## src/rtl/alu_mc_pkg.sv

```systemverilog
// Shared opcodes, flag bit positions and FSM state encoding for the multi-cycle ALU.
// Imported by alu_mc and its iterative multiply/divide datapath.
package alu_mc_pkg;

  typedef enum logic [3:0] {
    OP_ADD = 4'd0,
    OP_SUB = 4'd1,
    OP_AND = 4'd2,
    OP_OR  = 4'd3,
    OP_XOR = 4'd4,
    OP_SHL = 4'd5,
    OP_SHR = 4'd6,
    OP_SAR = 4'd7,
    OP_MUL = 4'd8,
    OP_DIV = 4'd9
  } alu_op_e;

  localparam int NUM_FLAGS     = 6;
  localparam int FLAG_COUT     = 0;
  localparam int FLAG_OVERFLOW = 1;
  localparam int FLAG_ZERO     = 2;
  localparam int FLAG_NEGATIVE = 3;
  localparam int FLAG_DIV_ZERO = 4;
  localparam int FLAG_ILLEGAL  = 5;

  typedef enum logic [1:0] {
    ST_IDLE = 2'd0,
    ST_BUSY = 2'd1,
    ST_DONE = 2'd2
  } state_e;

  function automatic logic [NUM_FLAGS-1:0] pack_flags(
    input logic illegal,
    input logic div_zero,
    input logic negative,
    input logic zero,
    input logic overflow,
    input logic cout
  );
    logic [NUM_FLAGS-1:0] f;
    f                = '0;
    f[FLAG_ILLEGAL]  = illegal;
    f[FLAG_DIV_ZERO] = div_zero;
    f[FLAG_NEGATIVE] = negative;
    f[FLAG_ZERO]     = zero;
    f[FLAG_OVERFLOW] = overflow;
    f[FLAG_COUT]     = cout;
    return f;
  endfunction

  // MUL always iterates; DIV iterates only when there is a real divisor.
  function automatic logic is_iterative(input logic [3:0] op, input logic b_nonzero);
    return (op == OP_MUL) || ((op == OP_DIV) && b_nonzero);
  endfunction

endpackage

```

## src/rtl/alu_muldiv.sv

```systemverilog
// Iterative unsigned multiply (shift-add) and restoring divide, one bit per cycle.
// The first step is taken on the start edge, so done rises WIDTH-1 cycles after it.
module alu_muldiv
  import alu_mc_pkg::*;
#(
  parameter int WIDTH = 8
) (
  input  logic             clk,
  input  logic             rst,
  input  logic             start,
  input  logic [3:0]       op,
  input  logic [WIDTH-1:0] a,
  input  logic [WIDTH-1:0] b,
  output logic             done,
  output logic [WIDTH-1:0] lo,
  output logic [WIDTH-1:0] hi
);

  localparam int            CW   = $clog2(WIDTH) + 1;
  localparam logic [CW-1:0] LAST = CW'(WIDTH);

  logic [WIDTH-1:0] lo_q, lo_d;
  logic [WIDTH-1:0] hi_q, hi_d;
  logic [WIDTH-1:0] b_q, b_d;
  logic             div_q, div_d;
  logic [CW-1:0]    count_q, count_d;
  logic             run_q, run_d;

  logic [WIDTH-1:0] src_lo, src_hi, src_b;
  logic             src_div;
  logic [WIDTH:0]   msum;
  logic [WIDTH:0]   rshift;
  logic [WIDTH:0]   diff;
  logic [WIDTH-1:0] step_lo, step_hi;

  // One iteration; on start it works straight from the port operands.
  always_comb begin
    if (start) begin
      src_hi  = '0;
      src_lo  = a;
      src_b   = b;
      src_div = (op == OP_DIV);
    end else begin
      src_hi  = hi_q;
      src_lo  = lo_q;
      src_b   = b_q;
      src_div = div_q;
    end

    msum   = {1'b0, src_hi} + (src_lo[0] ? {1'b0, src_b} : '0);
    rshift = {src_hi, src_lo[WIDTH-1]};
    diff   = rshift - {1'b0, src_b};

    if (src_div) begin
      // Partial remainder stays below the divisor, so diff's top bit is the borrow.
      if (!diff[WIDTH]) begin
        step_hi = diff[WIDTH-1:0];
        step_lo = {src_lo[WIDTH-2:0], 1'b1};
      end else begin
        step_hi = rshift[WIDTH-1:0];
        step_lo = {src_lo[WIDTH-2:0], 1'b0};
      end
    end else begin
      step_hi = msum[WIDTH:1];
      step_lo = {msum[0], src_lo[WIDTH-1:1]};
    end
  end

  always_comb begin
    lo_d    = lo_q;
    hi_d    = hi_q;
    b_d     = b_q;
    div_d   = div_q;
    count_d = count_q;
    run_d   = run_q;
    if (start) begin
      lo_d    = step_lo;
      hi_d    = step_hi;
      b_d     = b;
      div_d   = (op == OP_DIV);
      count_d = CW'(1);
      run_d   = 1'b1;
    end else if (run_q && (count_q != LAST)) begin
      lo_d    = step_lo;
      hi_d    = step_hi;
      count_d = count_q + CW'(1);
    end
  end

  always_ff @(posedge clk) begin
    if (rst) begin
      lo_q    <= '0;
      hi_q    <= '0;
      b_q     <= '0;
      div_q   <= 1'b0;
      count_q <= '0;
      run_q   <= 1'b0;
    end else begin
      lo_q    <= lo_d;
      hi_q    <= hi_d;
      b_q     <= b_d;
      div_q   <= div_d;
      count_q <= count_d;
      run_q   <= run_d;
    end
  end

  assign done = run_q && (count_q == LAST);
  assign lo   = lo_q;
  assign hi   = hi_q;

endmodule

```

## src/rtl/alu_mc.sv

```systemverilog
// Multi-cycle ALU: single-cycle arithmetic/logic/shift ops plus iterative MUL/DIV,
// with a valid/ready request side and a held result until the consumer takes it.
module alu_mc
  import alu_mc_pkg::*;
#(
  parameter int WIDTH = 8
) (
  input  logic             clk,
  input  logic             rst,
  input  logic             in_valid,
  output logic             in_ready,
  input  logic [3:0]       alu_op,
  input  logic [WIDTH-1:0] operand_a,
  input  logic [WIDTH-1:0] operand_b,
  output logic             out_valid,
  input  logic             out_ready,
  output logic [WIDTH-1:0] result,
  output logic [WIDTH-1:0] result_hi,
  output logic [5:0]       flags
);

  localparam int SHW = $clog2(WIDTH);

  state_e           state_q, state_d;
  logic [3:0]       op_q, op_d;
  logic [WIDTH-1:0] result_q, result_d;
  logic [WIDTH-1:0] result_hi_q, result_hi_d;
  logic [5:0]       flags_q, flags_d;

  logic             accept;
  logic             md_start, md_done;
  logic [WIDTH-1:0] md_lo, md_hi;
  logic [5:0]       md_flags;

  logic [SHW-1:0]   shamt;
  logic [WIDTH:0]   add_w, sub_w, shl_w, shr_w, sar_w;
  logic [WIDTH-1:0] fast_res, fast_hi;
  logic             fast_cout, fast_ovf, fast_dz, fast_ill;
  logic [5:0]       fast_flags;

  assign in_ready  = (state_q == ST_IDLE);
  assign out_valid = (state_q == ST_DONE);
  assign accept    = in_valid && in_ready && !rst;
  assign shamt     = operand_b[SHW-1:0];

  // Shifts carry one guard bit so the last bit shifted out falls out as cout.
  always_comb begin
    add_w = {1'b0, operand_a} + {1'b0, operand_b};
    sub_w = {1'b0, operand_a} - {1'b0, operand_b};
    shl_w = {1'b0, operand_a} << shamt;
    shr_w = {operand_a, 1'b0} >> shamt;
    sar_w = $unsigned($signed({operand_a, 1'b0}) >>> shamt);

    fast_res  = '0;
    fast_hi   = '0;
    fast_cout = 1'b0;
    fast_ovf  = 1'b0;
    fast_dz   = 1'b0;
    fast_ill  = 1'b0;

    case (alu_op)
      OP_ADD: begin
        fast_res  = add_w[WIDTH-1:0];
        fast_cout = add_w[WIDTH];
        fast_ovf  = (operand_a[WIDTH-1] == operand_b[WIDTH-1]) &&
                    (add_w[WIDTH-1] != operand_a[WIDTH-1]);
      end
      OP_SUB: begin
        fast_res  = sub_w[WIDTH-1:0];
        fast_cout = sub_w[WIDTH];
        fast_ovf  = (operand_a[WIDTH-1] != operand_b[WIDTH-1]) &&
                    (sub_w[WIDTH-1] != operand_a[WIDTH-1]);
      end
      OP_AND: fast_res = operand_a & operand_b;
      OP_OR:  fast_res = operand_a | operand_b;
      OP_XOR: fast_res = operand_a ^ operand_b;
      OP_SHL: begin
        fast_res  = shl_w[WIDTH-1:0];
        fast_cout = shl_w[WIDTH];
      end
      OP_SHR: begin
        fast_res  = shr_w[WIDTH:1];
        fast_cout = shr_w[0];
      end
      OP_SAR: begin
        fast_res  = sar_w[WIDTH:1];
        fast_cout = sar_w[0];
      end
      OP_MUL: fast_res = '0;
      OP_DIV: begin
        fast_res = '1;
        fast_hi  = operand_a;
        fast_dz  = 1'b1;
      end
      default: fast_ill = 1'b1;
    endcase

    if (fast_ill) begin
      fast_flags = pack_flags(1'b1, 1'b0, 1'b0, 1'b0, 1'b0, 1'b0);
    end else begin
      fast_flags = pack_flags(1'b0, fast_dz, fast_res[WIDTH-1], (fast_res == '0),
                              fast_ovf, fast_cout);
    end
  end

  assign md_flags = pack_flags(1'b0, 1'b0, md_lo[WIDTH-1], (md_lo == '0),
                               (op_q == OP_MUL) && (md_hi != '0), 1'b0);

  always_comb begin
    state_d     = state_q;
    op_d        = op_q;
    result_d    = result_q;
    result_hi_d = result_hi_q;
    flags_d     = flags_q;
    md_start    = 1'b0;

    case (state_q)
      ST_IDLE: begin
        if (accept) begin
          op_d = alu_op;
          if (is_iterative(alu_op, operand_b != '0)) begin
            state_d  = ST_BUSY;
            md_start = 1'b1;
          end else begin
            state_d     = ST_DONE;
            result_d    = fast_res;
            result_hi_d = fast_hi;
            flags_d     = fast_flags;
          end
        end
      end
      ST_BUSY: begin
        if (md_done) begin
          state_d     = ST_DONE;
          result_d    = md_lo;
          result_hi_d = md_hi;
          flags_d     = md_flags;
        end
      end
      ST_DONE: begin
        if (out_ready) state_d = ST_IDLE;
      end
      default: state_d = ST_IDLE;
    endcase
  end

  always_ff @(posedge clk) begin
    if (rst) begin
      state_q     <= ST_IDLE;
      op_q        <= '0;
      result_q    <= '0;
      result_hi_q <= '0;
      flags_q     <= '0;
    end else begin
      state_q     <= state_d;
      op_q        <= op_d;
      result_q    <= result_d;
      result_hi_q <= result_hi_d;
      flags_q     <= flags_d;
    end
  end

  alu_muldiv #(
    .WIDTH(WIDTH)
  ) u_muldiv (
    .clk  (clk),
    .rst  (rst),
    .start(md_start),
    .op   (alu_op),
    .a    (operand_a),
    .b    (operand_b),
    .done (md_done),
    .lo   (md_lo),
    .hi   (md_hi)
  );

  assign result    = result_q;
  assign result_hi = result_hi_q;
  assign flags     = flags_q;

endmodule
```

## config.mk

```make
export PLATFORM = ihp-sg13g2
export DESIGN_NAME = alu_mc
export DESIGN_NICKNAME = d
export VERILOG_FILES = /design/src/rtl/alu_mc_pkg.sv /design/src/rtl/alu_muldiv.sv /design/src/rtl/alu_mc.sv
export SDC_FILE = /design/constraint.sdc
export NUM_CORES = 1
export LEC_CHECK = 0
export ABC_AREA = 1
export BUFFER_PORTS_ARGS = -buffer_cell sg13g2_buf_1
export CORE_MARGIN = 25
export CORE_UTILIZATION = 40
export CTS_CLUSTER_SIZE = 7
export DETAILED_ROUTE_END_ITERATION = 7
export GPL_ROUTABILITY_DRIVEN = 0
export PLACE_DENSITY_LB_ADDON = 0.05
export SETUP_SLACK_MARGIN = 0.15
export SLEW_MARGIN = 20
export SYNTH_ARGS = -nofsm -noshare
export SYNTH_HDL_FRONTEND = slang
export SYNTH_HIERARCHICAL = 1
export SYNTH_SLANG_ARGS = --single-unit
export TNS_END_PERCENT = 100
```

## constraint.sdc

```tcl
create_clock -name clk -period 5.5 [get_ports clk]
set_input_delay 0.275 -clock clk [delete_from_list [all_inputs] [get_ports clk]]
set_output_delay 0.275 -clock clk [all_outputs]
set_load 0.005 [all_outputs]
```

# Word level (Yosys, flattened, before mapping)
# Index checks and enable logic that the tools add are counted.
# op_classes
eq_ne	22
bitwise	3
n_shift	3
reduce_logical	23
muxes	41
addsub	5
# op_table
cell	count
$mux 8	18
$pmux 8 s9	1
$pmux 8 s2	2
$mux 6	4
$eq 4x3->1 const B	4
$eq 4x4->1 const B	4
$logic_not 8->1	2
$reduce_bool 8->1	2
$pmux 6 s2	1
$reduce_or 10->1	1
$add 8x8->9	1
$add 8x9->9	1
$shl 8x3->9	1
$shr 9x3->9	1
$sshr 9x3->9	1
$sub 8x8->9	1
$sub 9x8->9	1
$and 8x8->8	1
$eq 4x2->1 const B	2
$logic_and 1x1->1	8
$mux 1	8
$mux 2	4
$or 8x8->8	1
$xor 8x8->8	1
21 further kinds	26
# word_totals
regBits	58
inputBits	24
out_inout_bits	24
word_cells	109

# Depth between registers and ports, before layout
# Gate-level depths: netlist of run 1.
# logic_depth
depth_word	12
mapped_depth	28

# Cells and area by module
# The synthesis of run 1 kept the hierarchy.
# modules_own_cells
module	area_each_um2	cells_each	n_inst
alu_mc	5244.9	473	1
alu_muldiv	4082.4	329	1

# Worst setup path before layout of run 1
# OpenSTA, ideal clock, no wires.
# synth_path
path_type	input-to-reg
from	input port alu_op[0]
to	register u_muldiv.hi_q[5] (netlist: u_muldiv/hi[5])
cell_stages	26
n_path_buf	2
path_slack_ns	3.245
arrival_time_ns	2.135
path_cell_list	buf_2 -> inv_2 -> nor4_1 -> nand3_1 -> nand3_1 -> nor2_1 -> buf_8 -> nand2_2 -> a21oi_2 -> o21ai_1 -> nand2_1 -> nand2_2 -> nand2_2 -> nand2_2 -> nand2_2 -> nand2_2 -> nand2_2 -> nand3_1 -> nand3_1 -> nand2_1 -> nand2_1 -> nand2_2 -> nor2_2 -> nand3_1 -> nor2b_1 -> nor2_1
# synth_via
elab_chain_cells	12
elab_cells_between_ends	19
# synth_rtl
item	line_no	source
start: declaration	alu_mc.sv:12	input logic [3:0] alu_op,
$eq 4x4->1	alu_mc_pkg.sv:53	return (op == OP_MUL) || ((op == OP_DIV) && b_nonzero);
$logic_and 1x1->1	alu_mc_pkg.sv:53	
$logic_or 1x1->1 *	alu_mc_pkg.sv:53	
$mux 1 *	alu_mc.sv:121	if (is_iterative(alu_op, operand_b != '0)) begin
$mux 1 *	alu_mc.sv:119	if (accept) begin
$mux 1 *	alu_mc.sv:117	case (state_q)
named net md_start	alu_mc.sv:31	logic md_start, md_done;
$mux 8, on equally long branches	-	
$mux 8 or $sub 9x8->9 (tied branches)	alu_muldiv.sv:50, alu_muldiv.sv:52	
$add 8x9->9 or $mux 8 (tied branches)	alu_muldiv.sv:50, alu_muldiv.sv:56	
$mux 8	alu_muldiv.sv:54	if (src_div) begin
$mux 8	alu_muldiv.sv:83	end else if (run_q && (count_q != LAST)) begin
$mux 8	alu_muldiv.sv:76	if (start) begin
end signal: assignment	alu_muldiv.sv:100	hi_q <= hi_d;
end: declaration	alu_muldiv.sv:23	logic [WIDTH-1:0] hi_q, hi_d;
# The timed path passes the listed nets; every way through them passes the cells marked *. The select of a mux whose other input is x is not followed.
# A chain may end at the register's enable or synchronous reset.

# Worst setup path in the final report of run 1
# layout_path
from	register state_q[0]
to	register u_muldiv.hi_q[5] (netlist: u_muldiv/hi[5])
# layout_via
elab_chain_cells	11
elab_cells_between_ends	17
# layout_rtl
item	line_no	source
start: declaration	alu_mc.sv:24	state_e state_q, state_d;
start signal: assignment	alu_mc.sv:155	state_q <= state_d;
$logic_not 2->1 *	alu_mc.sv:41, alu_mc.sv:117	
$logic_and 1x1->1 (2 in series)	alu_mc.sv:43	assign accept = in_valid && in_ready && !rst;
$mux 1	alu_mc.sv:119	
$mux 1 *	alu_mc.sv:117	
named net md_start	alu_mc.sv:31	
$mux 8, on equally long branches	-	
$mux 8 or $sub 9x8->9 (tied branches)	alu_muldiv.sv:50, alu_muldiv.sv:52	
$add 8x9->9 or $mux 8 (tied branches)	alu_muldiv.sv:50, alu_muldiv.sv:56	
$mux 8	alu_muldiv.sv:54	
$mux 8	alu_muldiv.sv:83	
$mux 8	alu_muldiv.sv:76	
# Marked as above.

==> results of run 1 <==
## critical path, cell delays in order (launching register included)
cell,delay (ns)
dfrbpq_1,0.23
nor2_1,0.22
nand3_1,0.15
nor2_1,0.27
buf_1,0.25
buf_1,0.20
buf_1,0.22
nor2_1,0.09
a21oi_2,0.11
a21oi_1,0.11
nand2_1,0.07
nand2_2,0.07
nand2_2,0.04
nand2_2,0.06
nand2_2,0.04
nand2_2,0.05
nand2_2,0.04
nand3_1,0.10
nand3_1,0.09
nand2_1,0.08
nand2_1,0.06
nand2_2,0.09
nor2_2,0.14
nand3_1,0.09
nor2b_1,0.09
nor2_1,0.05
## worst max path at each step
| stage | from | to | slack [ns] | cells past startpoint |
|---|---|---|---|---|
| floorplan | alu_op[0] | u_muldiv/hi[5] | 3.24 | 26 |
| global placement | alu_op[0] | u_muldiv/hi[2] | 2.37 | 27 |
| detailed placement | alu_op[3] | u_muldiv/hi[2] | 2.24 | 26 |
| CTS | state_q[0] | u_muldiv/hi[5] | 2.36 | 25 |
| global route | state_q[0] | u_muldiv/hi[5] | 1.99 | 25 |
| finish | state_q[0] | u_muldiv/hi[5] | 2.35 | 25 |
## per-layer routing
| metal | routed length, um | up-vias |
|---|---|---|
| Metal1 | - | 2886 |
| Metal2 | 13200 | 2532 |
| Metal3 | 9910 | 175 |
| Metal4 | 1040 | 0 |
| Metal5 | 0 | - |
## state kept, by name (all words and copies together), names as in the netlist
register / cells
state_q: 2
op_q: 4
u_muldiv/b_q: 8
result_hi: 8
u_muldiv/count_q: 4
u_muldiv/lo: 8
u_muldiv/div_q: 1
u_muldiv/run_q: 1
u_muldiv/hi: 8
result: 8
flags: 5
## per-stage QoR
stage	worst slack (ns)	hold WS [ns]	power, W
finish	2.35	0.219	0.00162
global route	1.99	0.201	0.00169
CTS	2.36	0.195	0.00163
detailed placement	2.24	0.287	0.00102
global placement	2.37	0.284	0.00102
floorplan	3.24	0.263	0.000926
## power by group
group | switching (W) | internal, W | total (W)
Sequential | 0.0000253 | 0.000634 | 0.000660
Clock | 0.000162 | 0.000438 | 0.000600
Combinational | 0.000239 | 0.000117 | 0.000356
## cells by family after synthesis
| family | synth area share |
|---|---|
| AND/OR/NAND/NOR | 0.356 |
| AO/OA/AOI/OAI | 0.201 |
| buffers and inverters | 0.109 |
| flip-flops | 0.299 |
| XOR/XNOR | 0.0233 |
| multiplexers | 0.00973 |
| other | 0.00156 |
## layout by cell type, fill, tap and decap left out, types with 2 or more instances in the layout
master    synthesis  final
buf_16            0     16
inv_2             5      5
nor3_1           12     12
nand2_2          32     32
nor4_1            8      8
nand3_1          62     62
xnor2_1          10     10
nand2_1         135    135
nor2_1           82     82
tiehi             2     57
dfrbpq_1         57     57
o21ai_1          72     72
nand4_1           6      6
mux2_1            5      5
a221oi_1          7      7
inv_4             2      2
nor2b_1          11     11
a21o_1            3      3
buf_1            14     87
nand2b_2          2      2
inv_1            95    102
a21oi_1          90     90
nor2_2           10     10
nand3b_1          3      3
nor2b_2           3      3
nand2b_1         15     15
and2_1           11     11
a22oi_1          15     15
xor2_1            5      5
a21oi_2           7      7
## area by class of cell
| cell class | instances | area [um^2] |
|---|---|---|
| Fill cell | 1498 | 12300 |
| Multi-Input combinational cell | 608 | 5500 |
| Clock inverter | 7 | 38.1 |
| Sequential cell | 57 | 2790 |
| Inverter | 102 | 575 |
| Clock buffer | 17 | 749 |
| Tie cell | 57 | 414 |
| Timing Repair Buffer | 87 | 631 |
==> results.txt, run 1 <==
Number of CTS-inserted buffers -> 17
Root buffer cell -> buf_8
Max-cap check violation count -> 0
Synth area leader -> dfrbpq_1
CTS clk-pin slew, worst paths -> 0.03 ns
Crit end category -> flip-flop
Initial antenna violation count -> 0
Post-DP Area -> 9920 um^2
Pleak -> 803 nW
# resized after CTS -> 0
CP Max Fanout -> 8
Worst-margin pin slew -> 0.422 ns
CTS max path bufs -> 2
Reg2Reg Setup Slack -> 2.35 ns
Die span in y -> 203 um
Power Density -> 151 nW/um^2
Max H-tree Level -> 4
WP data arrival -> 3.31 ns
Class of the worst hold path -> in -> reg
Yosys warnings -> 4
Core Area -> 23000 um^2
Critical path launch point type -> flip-flop
Largest net degree at the start of global routing -> 17
Top-count cell post-synth -> nand2_1
Fin nets -> 954
Final Cell Area -> 10700 um^2
Final setup fails -> 0
Pins Over Slew Limit -> 0
Worst EP required -> 5.66 ns
Final period util -> 0.573
Rel. slew slack -> 0.832
Detailed-route DRC error count -> 0
Most used routing layer -> Metal2
Gr ovfl total -> 0
GRT Util Overall -> 0.0780
Synth top area cells -> dfrbpq_1 (30%), nand2_1 (11%), a21oi_1 (8.8%)
Reg-to-Reg End -> u_muldiv/hi[5]
Cell Count, Final, Fillers Out -> 935
Initial Utilization -> 0.405
Post-Place Cells -> 911
Final Hold Fails -> 0
Metal4 usage -> 0.00232
Synthesized area -> 9330 um^2
Hold path start -> out_ready
Commonest cells post-synth -> nand2_1 (135), inv_1 (95), a21oi_1 (90), nor2_1 (82), o21ai_1 (72)
Vias in the first global route -> 5459
Routed length per instance -> 25.8 um
CP Class -> reg -> reg
Post-Synthesis Mean Instance Area -> 11.6 um^2
Post-DRT Antenna Nets -> 0
Die area -> 41100 um^2
Io pins -> 48
TritonCTS clock tree -> done
Area grow syn2layout -> 14.8%
Clock tree sinks -> 57
Clk Latency, worst-skew pair -> 0.30 ns
Post-synth top flop -> dfrbpq_1
RSZ-0062 raised after global routing -> no
Hold Buf Count CTS -> 0
Num rows -> 40
Hold EP -> state_q[1]
Metal3 Usage GRT -> 0.115
Port Buf Inserts -> 47
Die W -> 203 um
Setup TNS Final -> 0 ns
Finished Core Util -> 0.465
Antenna diode count -> 0
Tapcells -> 0
DR vias -> 5593
Violated checks -> fanout limit
Post-CTS Setup Inserts -> 0
Post-synth top area share -> 0.299
Seq/Total Area, Yosys -> 0.299
Flops & latches, synth -> 57
First-pass GRT wire length -> 37100 um
Max frequency -> 318 MHz
First-pass iteration count of the detailed router -> 4
Share of cells above drive strength 1 -> 0.0845
FF-to-FF path depth -> 25
Pins over their fanout limit -> 1
DR vias/cell -> 5.98
VDD IR max -> 0.00249 V
FF-to-FF Start -> state_q[0]
Detailed-placement wirelength estimate -> 20000 um
Synth Instances -> 802
Final WL -> 24100 um
Initial drt markers -> 286
Status -> finished, violations left
Tmin final -> 3.15 ns
Synth cell types -> 35
Setup Skew -> 0.0134 ns
Metal2 Usage GRT -> 0.205
Hold path cells -> 3
(Power assumes the default switching activity.)
==> run 2, diff against run 1 <==
==> constraint.sdc (replaced) <==
create_clock -name clk -period 2.9 [get_ports clk]
set_input_delay 0.145 -clock clk [delete_from_list [all_inputs] [get_ports clk]]
set_output_delay 0.145 -clock clk [all_outputs]
set_load 0.005 [all_outputs]
==> run 2 against run 1 <==
The run still ends with fanout limit unresolved. Routed wire length is 0.53% lower. Sequential power is 89% higher. Non-clock buffer count is 8 higher. Critical path depth is 2 lower. Worst hold slack worse by 0.13 ns. First-iteration DRC count is 25% higher. Core utilization is 0.43 points higher. Via count is 1.0% higher. Sequential cell count stayed put. Die area stayed put. Power is 90% higher. Largest power group unchanged. Highest routed layer unchanged.
==> results.txt, run 2 (synthesis results as in run 1) <==
Io pins -> 48 (unchanged)
First-pass GRT wire length -> 36900 um (was 37100 um)
Final Cell Area -> 10800 um^2 (was 10700 um^2)
Reg-to-Reg End -> u_muldiv/hi[5] (unchanged)
Initial drt markers -> 357 (was 286)
Tmin final -> 2.41 ns (was 3.15 ns)
Final setup fails -> 0 (unchanged)
FF-to-FF Start -> state_q[0] (unchanged)
TritonCTS clock tree -> done (unchanged)
Post-DP Area -> 10000 um^2 (was 9920 um^2)
Die area -> 41100 um^2 (unchanged)
First-pass iteration count of the detailed router -> 5 (was 4)
Vias in the first global route -> 5455 (was 5459)
GRT Util Overall -> 0.0784 (was 0.0780)
Fin nets -> 962 (was 954)
VDD IR max -> 0.0161 V (was 0.00249 V)
Num rows -> 40 (unchanged)
Post-DRT Antenna Nets -> 0 (unchanged)
Die W -> 203 um (unchanged)
Most frequent cells in the layout -> nand2_1 (134), inv_1 (102), a21oi_1 (90), buf_1 (90), nor2_1 (82) (was nand2_1 (135), inv_1 (102), a21oi_1 (90))
FF-to-FF path depth -> 23 (was 25)
RSZ-0062 raised after global routing -> no (unchanged)
Antenna diode count -> 0 (unchanged)
Port Buf Inserts -> 47 (unchanged)
Rel. slew slack -> 0.841 (was 0.832)
Largest net degree at the start of global routing -> 17 (unchanged)
Share of cells above drive strength 1 -> 0.0901 (was 0.0845)
Max-cap check violation count -> 0 (unchanged)
Crit-path most repeated cell -> nand2_2 (unchanged)
Initial antenna violation count -> 0 (unchanged)
Core Area -> 23000 um^2 (unchanged)
Slowest stage delay, CP -> 0.23 ns (was 0.27 ns)
CP Cell Sequence -> nor2_1 -> nand3_1 -> nor2_1 -> buf_8 -> buf_1 -> nand2_1 -> o21ai_1 -> buf_2 -> nand3_1 -> nor2b_1 -> nand2_2 -> nand2_2 -> nand2_2 -> nand2_2 -> nand2_2 -> nand2_2 -> nand2_2 -> nand2_2 -> xor2_1 -> a21oi_1 -> o21ai_1 -> nor2b_1 -> nor2_1
Pins Over Slew Limit -> 0 (unchanged)
Final WL -> 24000 um (was 24100 um)
Initial Utilization -> 0.405 (unchanged)
Final period util -> 0.831 (was 0.573)
Hold Buf Count CTS -> 0 (unchanged)
Detailed-route DRC error count -> 0 (unchanged)
Setup Skew -> 0.0102 ns (was 0.0134 ns)
CP max stage cell -> dfrbpq_1 (was nor2_1)
Worst Setup SP -> state_q[0] (unchanged)
DR vias -> 5649 (was 5593)
Pins over their fanout limit -> 1 (unchanged)
Detailed-placement wirelength estimate -> 19900 um (was 20000 um)
Setup TNS Final -> 0 ns (unchanged)
Reg2Reg Setup Slack -> 0.49 ns (was 2.35 ns)
Root buffer cell -> buf_8 (unchanged)
Critical path launch point type -> flip-flop (unchanged)
CTS max path bufs -> 2 (unchanged)
Clock tree sinks -> 57 (unchanged)
Power Density -> 284 nW/um^2 (was 151 nW/um^2)
DR vias/cell -> 5.99 (was 5.98)
Violated checks -> fanout limit (unchanged)
Worst-margin pin slew -> 0.398 ns (was 0.422 ns)
Tapcells -> 0 (unchanged)
Gr ovfl total -> 0 (unchanged)
WP data arrival -> 2.59 ns (was 3.31 ns)
Worst EP required -> 3.08 ns (was 5.66 ns)
Max frequency -> 415 MHz (was 318 MHz)
Setup crit end -> u_muldiv/hi[5] (unchanged)
Crit end category -> flip-flop (unchanged)
CTS clk-pin slew, worst paths -> 0.03 ns (about the same)
Number of CTS-inserted buffers -> 17 (unchanged)
CP Max Fanout -> 7 (was 8)
Status -> finished, violations left (unchanged)
CP Class -> reg -> reg (unchanged)
Most common cell after layout, fill and taps aside -> nand2_1 (unchanged)
Area grow syn2layout -> 15.8% (was 14.8%)
Routed length per instance -> 25.4 um (was 25.8 um)
Pleak -> 798 nW (was 803 nW)
Final Hold Fails -> 0 (unchanged)
Clk Latency, worst-skew pair -> 0.30 ns (about the same)
Class of the worst hold path -> in -> reg (unchanged)
Max H-tree Level -> 4 (unchanged)
Hold WS -> 0.0919 ns (was 0.219 ns)
Die span in y -> 203 um (unchanged)
==> run 2: cell types whose count changed in the layout (fill, tap and decap cells not counted), sizes merged <==
cell  previous run  this run
buf            104       112
==> run 2: cell type report <==
cell class                      instances  area, um^2
Timing Repair Buffer                   95         728
Tie cell                               57         414
Sequential cell                        57        2790
Inverter                              102         575
Clock inverter                          7        38.1
Fill cell                            1492       12200
Multi-Input combinational cell        608        5510
Clock buffer                           17         749
==> run 2: per-stage QoR <==
stage / utilization / power (W) / worst slack, ns / std cells
CTS: 0.469 / 0.00310 / 0.340 / 941
finish: 0.470 / 0.00307 / 0.491 / 943
floorplan: - / 0.00176 / 0.732 / 857
global route: 0.470 / 0.00323 / 0.172 / 943
detailed placement: 0.434 / 0.00194 / 0.145 / 917
global placement: 0.434 / 0.00194 / 0.183 / 917
==> run 2: how the worst min path moves through the flow <==
stage / cells past startpoint / start / endpoint
6_report: 3 / out_ready / state_q[1]
5_1_grt: 3 / out_ready / state_q[1]
4_1_cts: 3 / out_ready / state_q[1]
3_5_place_dp: 1 / u_muldiv/count_q[3] / u_muldiv/count_q[3]
3_3_place_gp: 1 / u_muldiv/count_q[3] / u_muldiv/count_q[3]
2_1_floorplan: 2 / operand_a[2] / result_hi[2]
==> run 2: routing by layer <==
layer   part of all wire  track usage  vias to the layer above  wire length, um
Metal1                 -            -                     2904                -
Metal4             0.048     0.000211                        0             1160
Metal2              0.53        0.205                     2549            12600
Metal3              0.42        0.118                      196            10200
Metal5                 0            0                        -                0
==> run 2: report_power, final <==
part | total [W] | switching, W | internal, W
logic | 0.000677 | 0.000449 | 0.000228
registers | 0.00125 | 0.0000470 | 0.00120
clock network | 0.00115 | 0.000315 | 0.000832
==> run 2: timing repair <==
action                     in CTS  in global routing
setup endpoints to repair       0                  2
resized for setup               0                  2
setup buffers                   0                  2
==> run 2: critical path: cells and delay by family (launching register included) <==
kind	cells	cell delay, ns
and+or+nand+nor	16	1.22
buffers and inverters	3	0.42
AOI/OAI and AO/OA	3	0.28
DFF	1	0.23
xor gates and xnor gates	1	0.11
